$ cat src/rtl/seq_muladd16.sv
// seq_muladd16: sequential radix-2 shift-add unit computing result = quot * divisor + rem.
// Rebuilds a dividend from a quotient/remainder pair, one quotient bit per clock.
// Only one operation is in flight at a time.
//
// Ports:
//   clk_i        clock, all state updates on the rising edge
//   reset_i      asynchronous active-high reset
//   in_valid_i   operands present
//   in_ready_o   unit can accept operands (IDLE)
//   quot_i       multiplier (quotient), WIDTH bits
//   divisor_i    multiplicand, WIDTH bits
//   rem_i        addend (remainder), WIDTH bits
//   out_valid_o  result present (DONE)
//   out_ready_i  consumer accepts result
//   result_o     quot*divisor + rem, 2*WIDTH bits, unsigned and exact
//   ovf_o        upper half of result nonzero
//   rem_err_o    rem >= divisor (includes divisor == 0)
//
// Optional build macro SEQ_MULADD_EARLY_TERM_EN: BUSY also exits as soon as the shifted
// multiplier becomes zero, so latency tracks the highest set bit of quot. Without it the
// latency is always WIDTH edges and no early-exit logic exists.
module seq_muladd16 #(
  parameter int unsigned WIDTH = 16
) (
  input  logic               clk_i,
  input  logic               reset_i,
  input  logic               in_valid_i,
  output logic               in_ready_o,
  input  logic [WIDTH-1:0]   quot_i,
  input  logic [WIDTH-1:0]   divisor_i,
  input  logic [WIDTH-1:0]   rem_i,
  output logic               out_valid_o,
  input  logic               out_ready_i,
  output logic [2*WIDTH-1:0] result_o,
  output logic               ovf_o,
  output logic               rem_err_o
);

  localparam int unsigned CntW = (WIDTH > 1) ? $clog2(WIDTH) : 1;

  localparam logic [1:0] StIdle = 2'd0;
  localparam logic [1:0] StBusy = 2'd1;
  localparam logic [1:0] StDone = 2'd2;

  logic [1:0]         state_q, state_d;
  logic [2*WIDTH-1:0] acc_q, acc_d;
  logic [2*WIDTH-1:0] mcand_q, mcand_d;
  logic [WIDTH-1:0]   mplier_q, mplier_d;
  logic [CntW-1:0]    cnt_q, cnt_d;
  logic [2*WIDTH-1:0] result_q, result_d;
  logic               ovf_q, ovf_d;
  // rem_err is captured at accept but only published on completion, so the visible
  // rem_err always belongs to the same operation as the visible result.
  logic               rem_err_pend_q, rem_err_pend_d;
  logic               rem_err_q, rem_err_d;

  logic [2*WIDTH-1:0] acc_sum;
  logic               last;

  always_comb begin
    acc_sum = mplier_q[0] ? (acc_q + mcand_q) : acc_q;
    last    = (cnt_q == CntW'(WIDTH - 1));
`ifdef SEQ_MULADD_EARLY_TERM_EN
    // Shifted multiplier is zero: no further partial products can contribute.
    last    = last | (mplier_q[WIDTH-1:1] == '0);
`endif
  end

  always_comb begin
    state_d        = state_q;
    acc_d          = acc_q;
    mcand_d        = mcand_q;
    mplier_d       = mplier_q;
    cnt_d          = cnt_q;
    result_d       = result_q;
    ovf_d          = ovf_q;
    rem_err_pend_d = rem_err_pend_q;
    rem_err_d      = rem_err_q;

    unique case (state_q)
      StIdle: begin
        if (in_valid_i) begin
          acc_d          = {{WIDTH{1'b0}}, rem_i};
          mcand_d        = {{WIDTH{1'b0}}, divisor_i};
          mplier_d       = quot_i;
          cnt_d          = '0;
          rem_err_pend_d = (rem_i >= divisor_i);
          state_d        = StBusy;
        end
      end
      StBusy: begin
        acc_d    = acc_sum;
        mcand_d  = mcand_q << 1;
        mplier_d = mplier_q >> 1;
        cnt_d    = cnt_q + CntW'(1);
        if (last) begin
          state_d   = StDone;
          result_d  = acc_sum;
          ovf_d     = |acc_sum[2*WIDTH-1:WIDTH];
          rem_err_d = rem_err_pend_q;
        end
      end
      StDone: begin
        if (out_ready_i) begin
          state_d = StIdle;
        end
      end
      default: state_d = StIdle;
    endcase
  end

  always_ff @(posedge clk_i or posedge reset_i) begin
    if (reset_i) begin
      state_q        <= StIdle;
      acc_q          <= '0;
      mcand_q        <= '0;
      mplier_q       <= '0;
      cnt_q          <= '0;
      result_q       <= '0;
      ovf_q          <= 1'b0;
      rem_err_pend_q <= 1'b0;
      rem_err_q      <= 1'b0;
    end else begin
      state_q        <= state_d;
      acc_q          <= acc_d;
      mcand_q        <= mcand_d;
      mplier_q       <= mplier_d;
      cnt_q          <= cnt_d;
      result_q       <= result_d;
      ovf_q          <= ovf_d;
      rem_err_pend_q <= rem_err_pend_d;
      rem_err_q      <= rem_err_d;
    end
  end

  assign in_ready_o  = (state_q == StIdle);
  assign out_valid_o = (state_q == StDone);
  assign result_o    = result_q;
  assign ovf_o       = ovf_q;
  assign rem_err_o   = rem_err_q;

endmodule

$ cat config.mk
export PLATFORM = asap7
export DESIGN_NAME = seq_muladd16
export DESIGN_NICKNAME = d
export VERILOG_FILES = /design/src/rtl/seq_muladd16.sv
export SDC_FILE = /design/constraint.sdc
export NUM_CORES = 1
export LEC_CHECK = 0
export ABC_AREA = 1
export BUFFER_PORTS_ARGS = -buffer_cell BUFx3_ASAP7_75t_R
export CAP_MARGIN = 20
export CELL_PAD_IN_SITES_DETAIL_PLACEMENT = 0
export CELL_PAD_IN_SITES_GLOBAL_PLACEMENT = 1
export CORE_MARGIN = 1.2
export CORE_UTILIZATION = 53
export CORNER = TC
export DETAILED_ROUTE_END_ITERATION = 8
export HOLD_SLACK_MARGIN = 8.0
export PLACE_DENSITY_LB_ADDON = 0.1
export SYNTH_ARGS = -nofsm -noshare
export SYNTH_HDL_FRONTEND = slang
export SYNTH_SLANG_ARGS = --single-unit
$ cat constraint.sdc
# times in ps, capacitances in fF
create_clock -name clk_i -period 770 [get_ports clk_i]
set_input_delay 115.5 -clock clk_i [delete_from_list [all_inputs] [get_ports clk_i]]
set_output_delay 115.5 -clock clk_i [all_outputs]
set_load 0.5 [all_outputs]
After elaboration in Yosys (flattened, before gate mapping)
Index checks and enable logic that the tools add are counted.
- order comparisons: 1
- reduce and logical (&&, ||, !) cells: 7
- equal/unequal tests: 6
- $add $sub $neg: 2
- mux-type cells: 13
- operators by type and width (operator ; number):
    one-hot mux 32 bit (2 select lines) ; 2
    2-to-1 mux 32 bit ; 3
    adder 32 bit ; 1
    one-hot mux 16 bit (2 select lines) ; 1
    >= comparator 16 bit ; 1
    2-to-1 mux 16 bit ; 1
    OR reduction 16 bit ; 1
    one-hot mux 4 bit (2 select lines) ; 1
    2-to-1 mux 2 bit ; 3
    one-hot mux 2 bit (3 select lines) ; 1
    AND reduction 2 bit ; 3
    adder 4 x 1 -> 4 bit, second input constant ; 1
    == test 4 bit, second input constant ; 1
    2-to-1 mux 4 bit ; 1
    inequality test 2 bit, second input constant ; 2
    AND reduction 3 bit ; 1
    == test 2 x 1 -> 1 bit, second input constant ; 1
    == test 2 bit, second input constant ; 1
    logical NOT 2 bit ; 1
    inequality test 2 x 1 -> 1 bit, second input constant ; 1
    nonzero test 2 bit ; 1
- logic and storage cells: 38
- output and inout port bits: 36
- register bits after elaboration: 121
- input port bits: 52

Logic depth before layout (Yosys ltp)
Gate-level depths: netlist of run 1.
- word-level depth: 3
- gate-level depth with buffers: 16
- gate-level depth less buffers: 15

Least setup slack after synthesis of run 1
Ideal clock, no wire load.
- kind: reg2reg
- start point: register mcand_q[1]
- end point: register ovf_q, in the netlist ovf_o
- arrival: 350.9 ps
- data required time: 747.1 ps
- stages on the path, launching flop included: 16
- period minus slack after synthesis: 373.8 ps
- path slack: 396.2 ps
- buffers on the path: 0
- library setup time: 22.9 ps
- cells stage by stage: DFFASRHQNx1 > INVx1 > FAx1 > INVx1 > NAND2x1 > NOR2x1 > OAI21x1 > OAI21x1 > NAND2x1 > NAND2x1 > XOR2x1 > OAI21x1 > NOR2x1 > NAND2x1 > NOR2x1 > AOI21x1
- longest elaborated chain between the ends: 3
- ends and longest elaborated chain (item ; line ; source):
    start, declared ; 47 ; logic [2*WIDTH-1:0] mcand_q, mcand_d;
    start signal, assigned ; 126 ; mcand_q <= mcand_d;
    adder 32 bit ; 61 ; acc_sum = mplier_q[0] ? (acc_q + mcand_q) : acc_q;
    2-to-1 mux 32 bit ; 61 ;
    OR reduction 16 bit ; 99 ; ovf_d = |acc_sum[2*WIDTH-1:WIDTH];
    end signal, assigned ; 130 ; ovf_q <= ovf_d;
    end, declared ; 51 ; logic ovf_q, ovf_d;
No other way between the ends.
A chain may end at the register's enable or synchronous reset.

Worst setup path in the final report of run 1
- start point: register state_q[0]
- end point: output port out_valid_o
- longest elaborated chain between the ends: 1
- ends and longest elaborated chain (item ; line ; source):
    start, declared ; 45 ; logic [1:0] state_q, state_d;
    start signal, assigned ; 114 ; state_q <= StIdle;
    start signal, assigned ; 124 ; state_q <= state_d;
    == test 2 bit ; 137 ; assign out_valid_o = (state_q == StDone);
    end, declared ; 32 ; output logic out_valid_o,
No other way between the ends.

==> results of run 1 <==
==> Yosys cell counts, drive strengths merged <==
master     instances
AO22              15
OR3               16
INV              203
OR2                3
BUF               70
AND3              11
AOI21             76
AOI211             1
NAND3              7
AOI221             4
AND4               1
OA21              17
NAND2            134
AO32              29
XOR2              47
AND2              22
MAJ                4
XNOR2             28
NOR3               3
AOI22             17
AO21              92
TIEHI              1
OA22               1
NOR2             178
DFFASRHQN        121
FA                 1
OAI22              3
OAI21            104
OA211              2
==> layout by cell type, fill, tap and decap left out, types with 8 or more instances in the layout <==
cell | Yosys | layout
OAI21x1 | 104 | 104
BUFx3 | 18 | 93
OA21x2 | 17 | 17
INVx2 | 5 | 8
AND3x1 | 11 | 11
AO22x1 | 15 | 15
INVx1 | 197 | 193
BUFx10 | 1 | 16
XOR2x2 | 46 | 46
NAND2x2 | 18 | 18
XNOR2x2 | 26 | 26
OR3x1 | 16 | 16
AOI22x1 | 17 | 17
AO32x1 | 29 | 29
AOI21x1 | 76 | 76
AND2x2 | 21 | 21
TIEHIx1 | 1 | 121
NOR2x2 | 12 | 12
NAND2x1 | 116 | 116
DFFASRHQNx1 | 121 | 121
NOR2x1 | 166 | 166
AO21x1 | 92 | 91
==> sequential cells by signal, summed over array words and instances, names as in the netlist <==
| signal | count |
|---|---|
| rem_err_o | 1 |
| result_o | 32 |
| state_q | 2 |
| rem_err_pend_q | 1 |
| ovf_o | 1 |
| acc_q | 32 |
| cnt_q | 4 |
| mcand_q | 32 |
| mplier_q | 16 |
==> path summary, 6_finish.rpt <==
kind                             start            to  cells past startpoint
max                         state_q[0]   out_valid_o                      3
min                            reset_i  result_o[22]                      2
max reg2reg                 state_q[0]  result_o[12]                      6
min reg2reg                mplier_q[9]   mplier_q[9]                      1
max in group asynchronous      reset_i     acc_q[13]                      3
min in group clk_i          quot_i[13]  mplier_q[13]                      3
==> critical path, stage by stage (launching register included) <==
cell and delay [ps]:
DFFASRHQNx1 126, INVx1 131, NOR2x1 42, BUFx3 29
==> layer usage <==
layer	part of all wire, %	wire length, µm	up-vias	global-route usage [%]
M1	-	-	4077	-
M2	40	1296	5947	27.33
M3	48	1542	606	20.74
M4	9.8	318	80	2.472
M5	2.5	82	0	2.059
M6	0	0	0	0
M7	0	0	-	0
==> through the flow <==
step	power, mW	cell area, µm²	hold WS (ps)	setup WS (ps)
after detailed placement	1.574	160.6	57.92	313.5
after global routing	1.838	165.6	42.02	224.8
after global placement	1.568	160.6	58.29	320.5
after CTS	1.770	165.6	42.85	237.0
final	1.766	165.6	44.03	237.9
after floorplan	1.454	155.1	56.15	329.8
==> cells by family (layout without fill, tap and decap cells) <==
kind of cell,count (synthesis),after routing,share of synthesized area (%)
adder cells (fa/ha/maj),5,5,0.4863
AND/OR/NAND/NOR,375,375,23.59
flip-flops,121,121,30.60
XOR/XNOR,75,75,8.054
buffers and inverters,273,328,10.28
other,1,121,0.02918
AO/OA/AOI/OAI,361,361,26.96
==> final cells by class <==
cell class                      count  area (µm²)  area share (%)
Clock inverter                     13       1.385          0.8366
Timing Repair Buffer               94       8.281           5.002
Clock buffer                       18       3.543           2.140
Sequential cell                   121       45.87           27.70
Tap cell                          122       3.558           2.149
Inverter                          203       9.054           5.468
Multi-Input combinational cell    816       88.59           53.50
Tie cell                          121       5.293           3.197
==> power by group through the flow <==
stage / sequential, mW / clock [mW] / combinational, mW
after floorplan: 0.367 / 0 / 1.09
after global placement: 0.421 / 0 / 1.15
after detailed placement: 0.423 / 0 / 1.15
after CTS: 0.419 / 0.195 / 1.16
after global routing: 0.427 / 0.201 / 1.21
final: 0.420 / 0.193 / 1.15
==> flow_metrics.tcl, run 1 <==
set metrics [dict create \
    dieArea_um2 369.3 \
    worstMarginPinSlew_ps 263.3 \
    areaGrowthSynthToFinish_pct 10.46 \
    finalSetupTns_ps 0 \
    period_needed_ps 532.1 \
    initial_core_util_pct 54.37 \
    setup.worst_path.start_class "flip-flop" \
    postSynthCellCount 1211 \
    synthDistinctLibCells 40 \
    path_clk_slew_ps 17 \
    rows 61 \
    vias 10710 \
    critPathRequiredTime_ps 655 \
    cts_buffer_depth 2 \
    vias_per_cell 7.102 \
    ir_worst_vdd_uv 3108 \
    cts-root-buf "BUFx4" \
    cp_data_arrival_time_ps 417 \
    firstDrtPassIters 4 \
    cts_made_buffers 17 \
    cts_hold_buf 0 \
    grt.total_usage_pct 10.73 \
    p_switching_mw 0.8640 \
    p_leak_nw 113.6 \
    outcome "finished clean" \
    gp_congestion 0.5693 \
    synth-seq-cells 121 \
    synth_area_leaders "DFFASRHQNx1, NOR2x1, OAI21x1" \
    hold_viol_final 0 \
    grt_pass1_wl_mm 5.026 \
    p_clk_share_pct 10.9 \
    drive_above_1_share_pct 20.71 \
    final_antenna_net_count 0 \
    instances_no_fill 1508 \
    pwr-share-seq_pct 23.8 \
    yosysTopAreaCellShare_pct 30.60 \
    fmax_mhz 1879 \
    die_h_um 19.22 \
    pwr-share-comb_pct 65.3 \
    grt_max_degree 93 \
    post-cts-setup-buffers 0 \
    fin_crit_sh_pct 69.10 \
    syn_area_um2 149.9 \
    finalSetupViolCount 0 \
    clk_latency_ps 88 \
    yosysTopAreaCell "DFFASRHQNx1" \
    hold_class "in2async" \
    maxCapViolations 0 \
    dp_hpwl_mm 2.528 \
    r2r_slack_ps 305 \
    worstPathMaxFanout 26 \
    grt-ovfl-total 0 \
    drtIter0Drc 217 \
    power.density_nw_per_um2 10670 \
    num-nets-final 1427 \
    clock-sinks 121 \
    nFillCells 1554 \
    grt_setup_unrepaired "false" \
    cts_resized 0 \
    ioPinCount 88 \
    drc 0 \
    synth_seq_area_share_pct 30.60 \
    antenna_cells 0 \
    numPortBuffers 87 \
    final_util_pct 60.05 \
    skew_ps 8.815 \
    die_w_um 19.22 \
    fp.coreArea_um2 275.7 \
    routed_wl_mm 3.239 \
    p_sw_share_pct 48.92 \
    crit_path_end_kind "output pin" \
    wl_per_cell_um 2.148 \
    post-place-cells 1477 \
    critPathKind "reg2out" \
    cts_tree "built" \
    grt_pass1_vias 9581 \
    yosysWarnings 1 \
    maxSlewViolCount 0 \
    syn_avg_cell_area_um2 0.1238 \
    p_int_mw 0.9022 \
    relSlewSlack_pct 17.71 \
    ctsHtreeMaxLevel 4 \
]
No activity file was read; power rests on OpenSTA's default activity.
==> run 2, diff against run 1 <==
ABC_AREA = 0   (was 1)
CORE_UTILIZATION = 44   (was 53)
clock period = 460 ps   (was 770 ps; I/O delays follow)
==> flow_metrics.tcl, run 2 <==
set metrics [dict create \
    critPathRequiredTime_ps 528 \
    wl_m3_mm 1.779 \
    worstPathMaxFanout 5 \
    clock-sinks 121 \
    drc 0 \
    hold_viol_final 0 \
    final_antenna_net_count 0 \
    numPortBuffers 87 \
    finalSetupViolCount 0 \
    wl_m4_um 269 \
    r2r-start "acc_q[1]" \
    r2r_slack_ps 19 \
    cp_slowest_cell "DFFASRHQNx1" \
    die_w_um 20.16 \
    cts_buffer_depth 2 \
    postSynthCellCount 1029 \
    antenna_cells 0 \
    reg2reg_to "ovf_o" \
    ir_worst_vdd_uv 5835 \
    grt_pass1_wl_mm 5.272 \
    routed_wl_mm 3.461 \
    syn_area_um2 138.8 \
    fp.coreArea_um2 310.8 \
    maxCapViolations 0 \
    dieArea_um2 406.5 \
    synth-main-ff-cell "DFFASRHQNx1" \
    vias_per_cell 7.552 \
    setup.worst_path.start_class "flip-flop" \
    layout_commonest_cell "BUFx3" \
    outcome "finished clean" \
    drtIter0Drc 195 \
    firstDrtPassIters 6 \
    p_leak_nw 117.7 \
    die_h_um 20.16 \
    finalSetupTns_ps 0 \
    slowest_delay_ps 62 \
    yosysWarnings 1 \
    clk_latency_ps 87 \
    fmax_mhz 2266 \
    final_area_um2 161.1 \
    yosysTopAreaCellShare_pct 33.04 \
    ioPinCount 88 \
    cts-root-buf "BUFx4" \
    wl_m2_mm 1.328 \
    setup_ws_ps 18.61 \
    syn_avg_cell_area_um2 0.1349 \
    areaGrowthSynthToFinish_pct 16.04 \
    hold_class "in2reg" \
    cts_tree "built" \
    fin_crit_sh_pct 95.95 \
    place_area_um2 155.0 \
    critPathKind "reg2reg" \
    grt_max_degree 74 \
    drive_above_1_share_pct 40.69 \
    vias 10560 \
    min_delay_path_depth 4 \
    synth_common_cells "DFFASRHQNx1, INVx1, AND2x2, AO21x1, NAND2x1" \
    initial_core_util_pct 44.66 \
    crit_path_end_kind "flip-flop" \
    post-synth-top-count-cell "DFFASRHQNx1" \
    ys_async_sr_fraction_pct 100.0 \
    path_cells "BUFx3 -> OA211x2 -> OR3x1 -> OR3x2 -> AO21x2 -> AND2x2 -> OA211x2 -> OR5x1 -> NAND2x1 -> OR5x1 -> OA31x2" \
    hold_end "mcand_q[0]" \
    synth-seq-cells 121 \
    period_needed_ps 441.4 \
    pre_cts_ws_ps 12.89 \
    holdWs_ps 19.25 \
    dp_hpwl_mm 2.573 \
    maxSlewViolCount 0 \
    top_layer "M5" \
    grt_setup_unrepaired "false" \
    relSlewSlack_pct 36.83 \
    synth_area_leaders "DFFASRHQNx1, AND2x2, AO21x1" \
    hp-start "divisor_i[0]" \
    reg2regPathDepth 11 \
    wl_per_cell_um 2.476 \
    grt.total_usage_pct 10.35 \
    synth_seq_area_share_pct 33.04 \
    path_clk_slew_ps 16 \
    grt_pass1_vias 9348 \
    ctsHtreeMaxLevel 4 \
    yosysTopAreaCell "DFFASRHQNx1" \
    skew_ps 5.777 \
    gp_congestion 0.5720 \
    rows 65 \
    grt-ovfl-total 0 \
    worstMarginPinSlew_ps 202.2 \
    mostFrequentLayoutCells "BUFx3, DFFASRHQNx1, TIEHIx1" \
    cts_made_buffers 17 \
    synthDistinctLibCells 46 \
    num-nets-final 1308 \
    cp_data_arrival_time_ps 509 \
    power.density_nw_per_um2 18960 \
]
## run 2: per-layer routing
metal  vias to the layer above  global-route usage [%]
M1                        3915                       -
M2                        6002                   23.39
M3                         550                   21.88
M4                          90                   2.898
M5                           0                   2.039
M6                           0                       0
M7                           -                       0
## run 2: worst max path at each step
| stage | from | end | slack [ps] | depth (start not counted) |
|---|---|---|---|---|
| floorplan | mcand_q[0] | ovf_o | 18 | 12 |
| finish | acc_q[1] | ovf_o | 19 | 11 |
| detailed placement | mcand_q[5] | ovf_o | 13 | 10 |
| global placement | mcand_q[5] | ovf_o | 18 | 10 |
| global route | mcand_q[0] | ovf_o | 5 | 12 |
| CTS | mcand_q[5] | ovf_o | 7 | 10 |
## run 2: final cells by class
class	count	area, µm²
Fill cell	1726	149.8
Clock buffer	17	3.368
Sequential cell	121	45.87
Timing Repair Buffer	167	14.73
Tie cell	121	5.293
Tap cell	130	3.791
Inverter	105	4.622
Multi-Input combinational cell	722	81.56
Clock inverter	15	1.866
## run 2: kinds of logic (layout without fill, tap and decap cells)
logic type / count (synthesis) / in the layout / synth area share [%]
other cells: 1 / 121 / 0.03151
compound gates: 335 / 335 / 28.62
flops: 121 / 121 / 33.04
buf+inv: 185 / 304 / 8.181
simple gates: 287 / 287 / 18.98
xor+xnor: 75 / 75 / 8.738
fa+ha+maj: 25 / 25 / 2.415
## run 2: where the power goes
group          internal (mW)  switching (mW)  total (mW)
registers              0.518           0.129       0.646
clock network          0.170           0.159       0.329
logic                   1.06            1.02        2.08
## run 2: what timing repair did
action                                 in CTS  in global routing
endpoints found under the hold margin       6                  5
gates resized for setup                     0                  0
hold buffers                                6                  2
setup endpoints to repair                   0                  1
setup buffers                               0                  3
## run 2: worst max-delay path, delay by kind of cell, from the launching register on
| family | cells | cell delay (ps) |
|---|---|---|
| flops | 1 | 62 |
| simple gates | 6 | 199 |
| buf+inv | 1 | 26 |
| compound gates | 4 | 133 |
## run 2: through the flow
step | utilization (%) | std cells | power, mW
after floorplan | - | 1149 | 2.395
after global placement | 49.85 | 1355 | 2.716
after detailed placement | 49.85 | 1355 | 2.716
after CTS | 51.67 | 1393 | 3.049
after global routing | 51.82 | 1398 | 3.169
final | 51.82 | 1398 | 3.054
==> run 3, diff against run 2 <==
PLACE_DENSITY = 0.8   (was unset)
PLACE_DENSITY_LB_ADDON = unset   (was 0.1)
==> flow_metrics.tcl, run 3 (synthesized netlist as in run 2, its figures left out) <==
set metrics [dict create \
    outcome "finished clean" \
    holdWs_ps 13.85 \
    layout_commonest_cell "BUFx3" \
    hold_class "in2async" \
    slowest_delay_ps 64 \
    maxSlewViolCount 0 \
    grt.total_usage_pct 9.985 \
    grt_max_degree 97 \
    cts-root-buf "BUFx4" \
    crit_path_end_kind "flip-flop" \
    die_w_um 20.16 \
    drtIter0Drc 273 \
    grt-ovfl-total 0 \
    fin_crit_sh_pct 98.01 \
    critPathKind "reg2reg" \
    clock-sinks 121 \
    final_util_pct 51.97 \
    numPortBuffers 87 \
    dp_hpwl_mm 2.499 \
    worstMarginPinSlew_ps 182.9 \
    final_antenna_net_count 0 \
    grt_pass1_vias 9340 \
    cp_data_arrival_time_ps 519 \
    wl_per_cell_um 2.399 \
    drc 0 \
    grt_pass1_wl_mm 5.150 \
    p_leak_nw 119.6 \
    setup_ws_ps 9.137 \
    hold_viol_final 0 \
    worstPathMaxFanout 5 \
    antenna_cells 0 \
    cts_buffer_depth 2 \
    ctsHtreeMaxLevel 4 \
    die_h_um 20.16 \
    path_cells "BUFx3 -> BUFx3 -> OA222x2 -> OR3x1 -> OR3x2 -> AO21x2 -> AND2x2 -> OA211x2 -> OR5x1 -> NAND2x1 -> OR5x1 -> OA31x2" \
    clk_latency_ps 87 \
    cts_resized 0 \
    vias_per_cell 7.635 \
    fmax_mhz 2218 \
    rows 65 \
    mostFrequentLayoutCells "BUFx3, DFFASRHQNx1, TIEHIx1" \
    cts_made_buffers 17 \
    num-nets-final 1311 \
    gp_congestion 0.6073 \
    maxCapViolations 0 \
    setup.worst_path.start_class "flip-flop" \
    instances_no_fill 1400 \
    finalSetupViolCount 0 \
    drive_above_1_share_pct 40.79 \
    post-place-cells 1351 \
    critPathRequiredTime_ps 528 \
    power.density_nw_per_um2 18980 \
    skew_ps 6.521 \
    fp.coreArea_um2 310.8 \
    cts_tree "built" \
    vias 10690 \
    firstDrtPassIters 4 \
    relSlewSlack_pct 42.85 \
    ir_worst_vdd_uv 4461 \
    routed_wl_mm 3.359 \
    period_needed_ps 450.9 \
    dieArea_um2 406.5 \
    ioPinCount 88 \
    cp_slowest_cell "DFFASRHQNx1" \
    initial_core_util_pct 44.66 \
    areaGrowthSynthToFinish_pct 16.35 \
    path_clk_slew_ps 15 \
    pre_cts_ws_ps 10.66 \
    reg2regPathDepth 12 \
]
-- run 3: cell types whose count changed in the layout (fill, tap and decap cells not counted) --
cell and change:
INVx6 -1, BUFx8 +3, CKINVDCx5p33 -2, BUFx10 +1
BUFx3 +1, INVx5 -3, BUFx24 +1, BUFx6f +2
INVx4 -3, INVx3 +3
-- run 3: path summary, 6_finish.rpt --
| path | start | slack [ps] | endpoint |
|---|---|---|---|
| setup reg to reg | mcand_q[0] | 9 | ovf_o |
| max in group asynchronous | reset_i | 273 | result_o[23] |
| hold / removal | reset_i | 14 | acc_q[17] |
| min in group clk_i | quot_i[15] | 21 | mplier_q[15] |
| hold reg to reg | mplier_q[1] | 57 | mplier_q[1] |
| setup / recovery | mcand_q[0] | 9 | ovf_o |
-- run 3: area by class of cell --
cell class	count	area (µm²)
inverter	105	4.622
tap	130	3.791
multi-input combinational	722	81.56
clock buffer	22	4.301
tie	121	5.293
clock inverter	9	0.7582
sequential	121	45.87
timing repair buffer	170	15.34
fill	1687	149.3
-- run 3: timing repair --
action,4_1_cts,5_1_grt
setup buffers,0,9
hold buffers,6,2
setup endpoints to repair,0,1
hold endpoints to repair,30,2
-- run 3: worst max-delay path, delay by kind of cell, from the launching register on --
family                 cells  cell delay (ps)
AOI/OAI and AO/OA          4              125
buffers and inverters      2               45
and+or+nand+nor            6              198
DFF                        1               64
-- run 3: report_power, final --
group          switching, mW  internal [mW]
registers              0.137          0.518
logic                   1.01           1.06
clock network          0.143          0.200
-- run 3: per-stage QoR --
step,cell area [µm²],setup TNS (ps),power [mW]
after global routing,161.5,-1.381,3.172
after global placement,154.6,0,2.688
after detailed placement,154.6,0,2.697
final,161.5,0,3.066
after floorplan,144.1,0,2.395
after CTS,160.1,0,3.044
-- run 3: metal layers --
metal,up-vias,routed length (µm),global-route usage [%]
M5,0,60,1.781
M1,3920,-,-
M3,673,1710,20.78
M2,6025,1264,23.35
M6,0,0,0
M7,-,0,0
M4,71,324,2.537
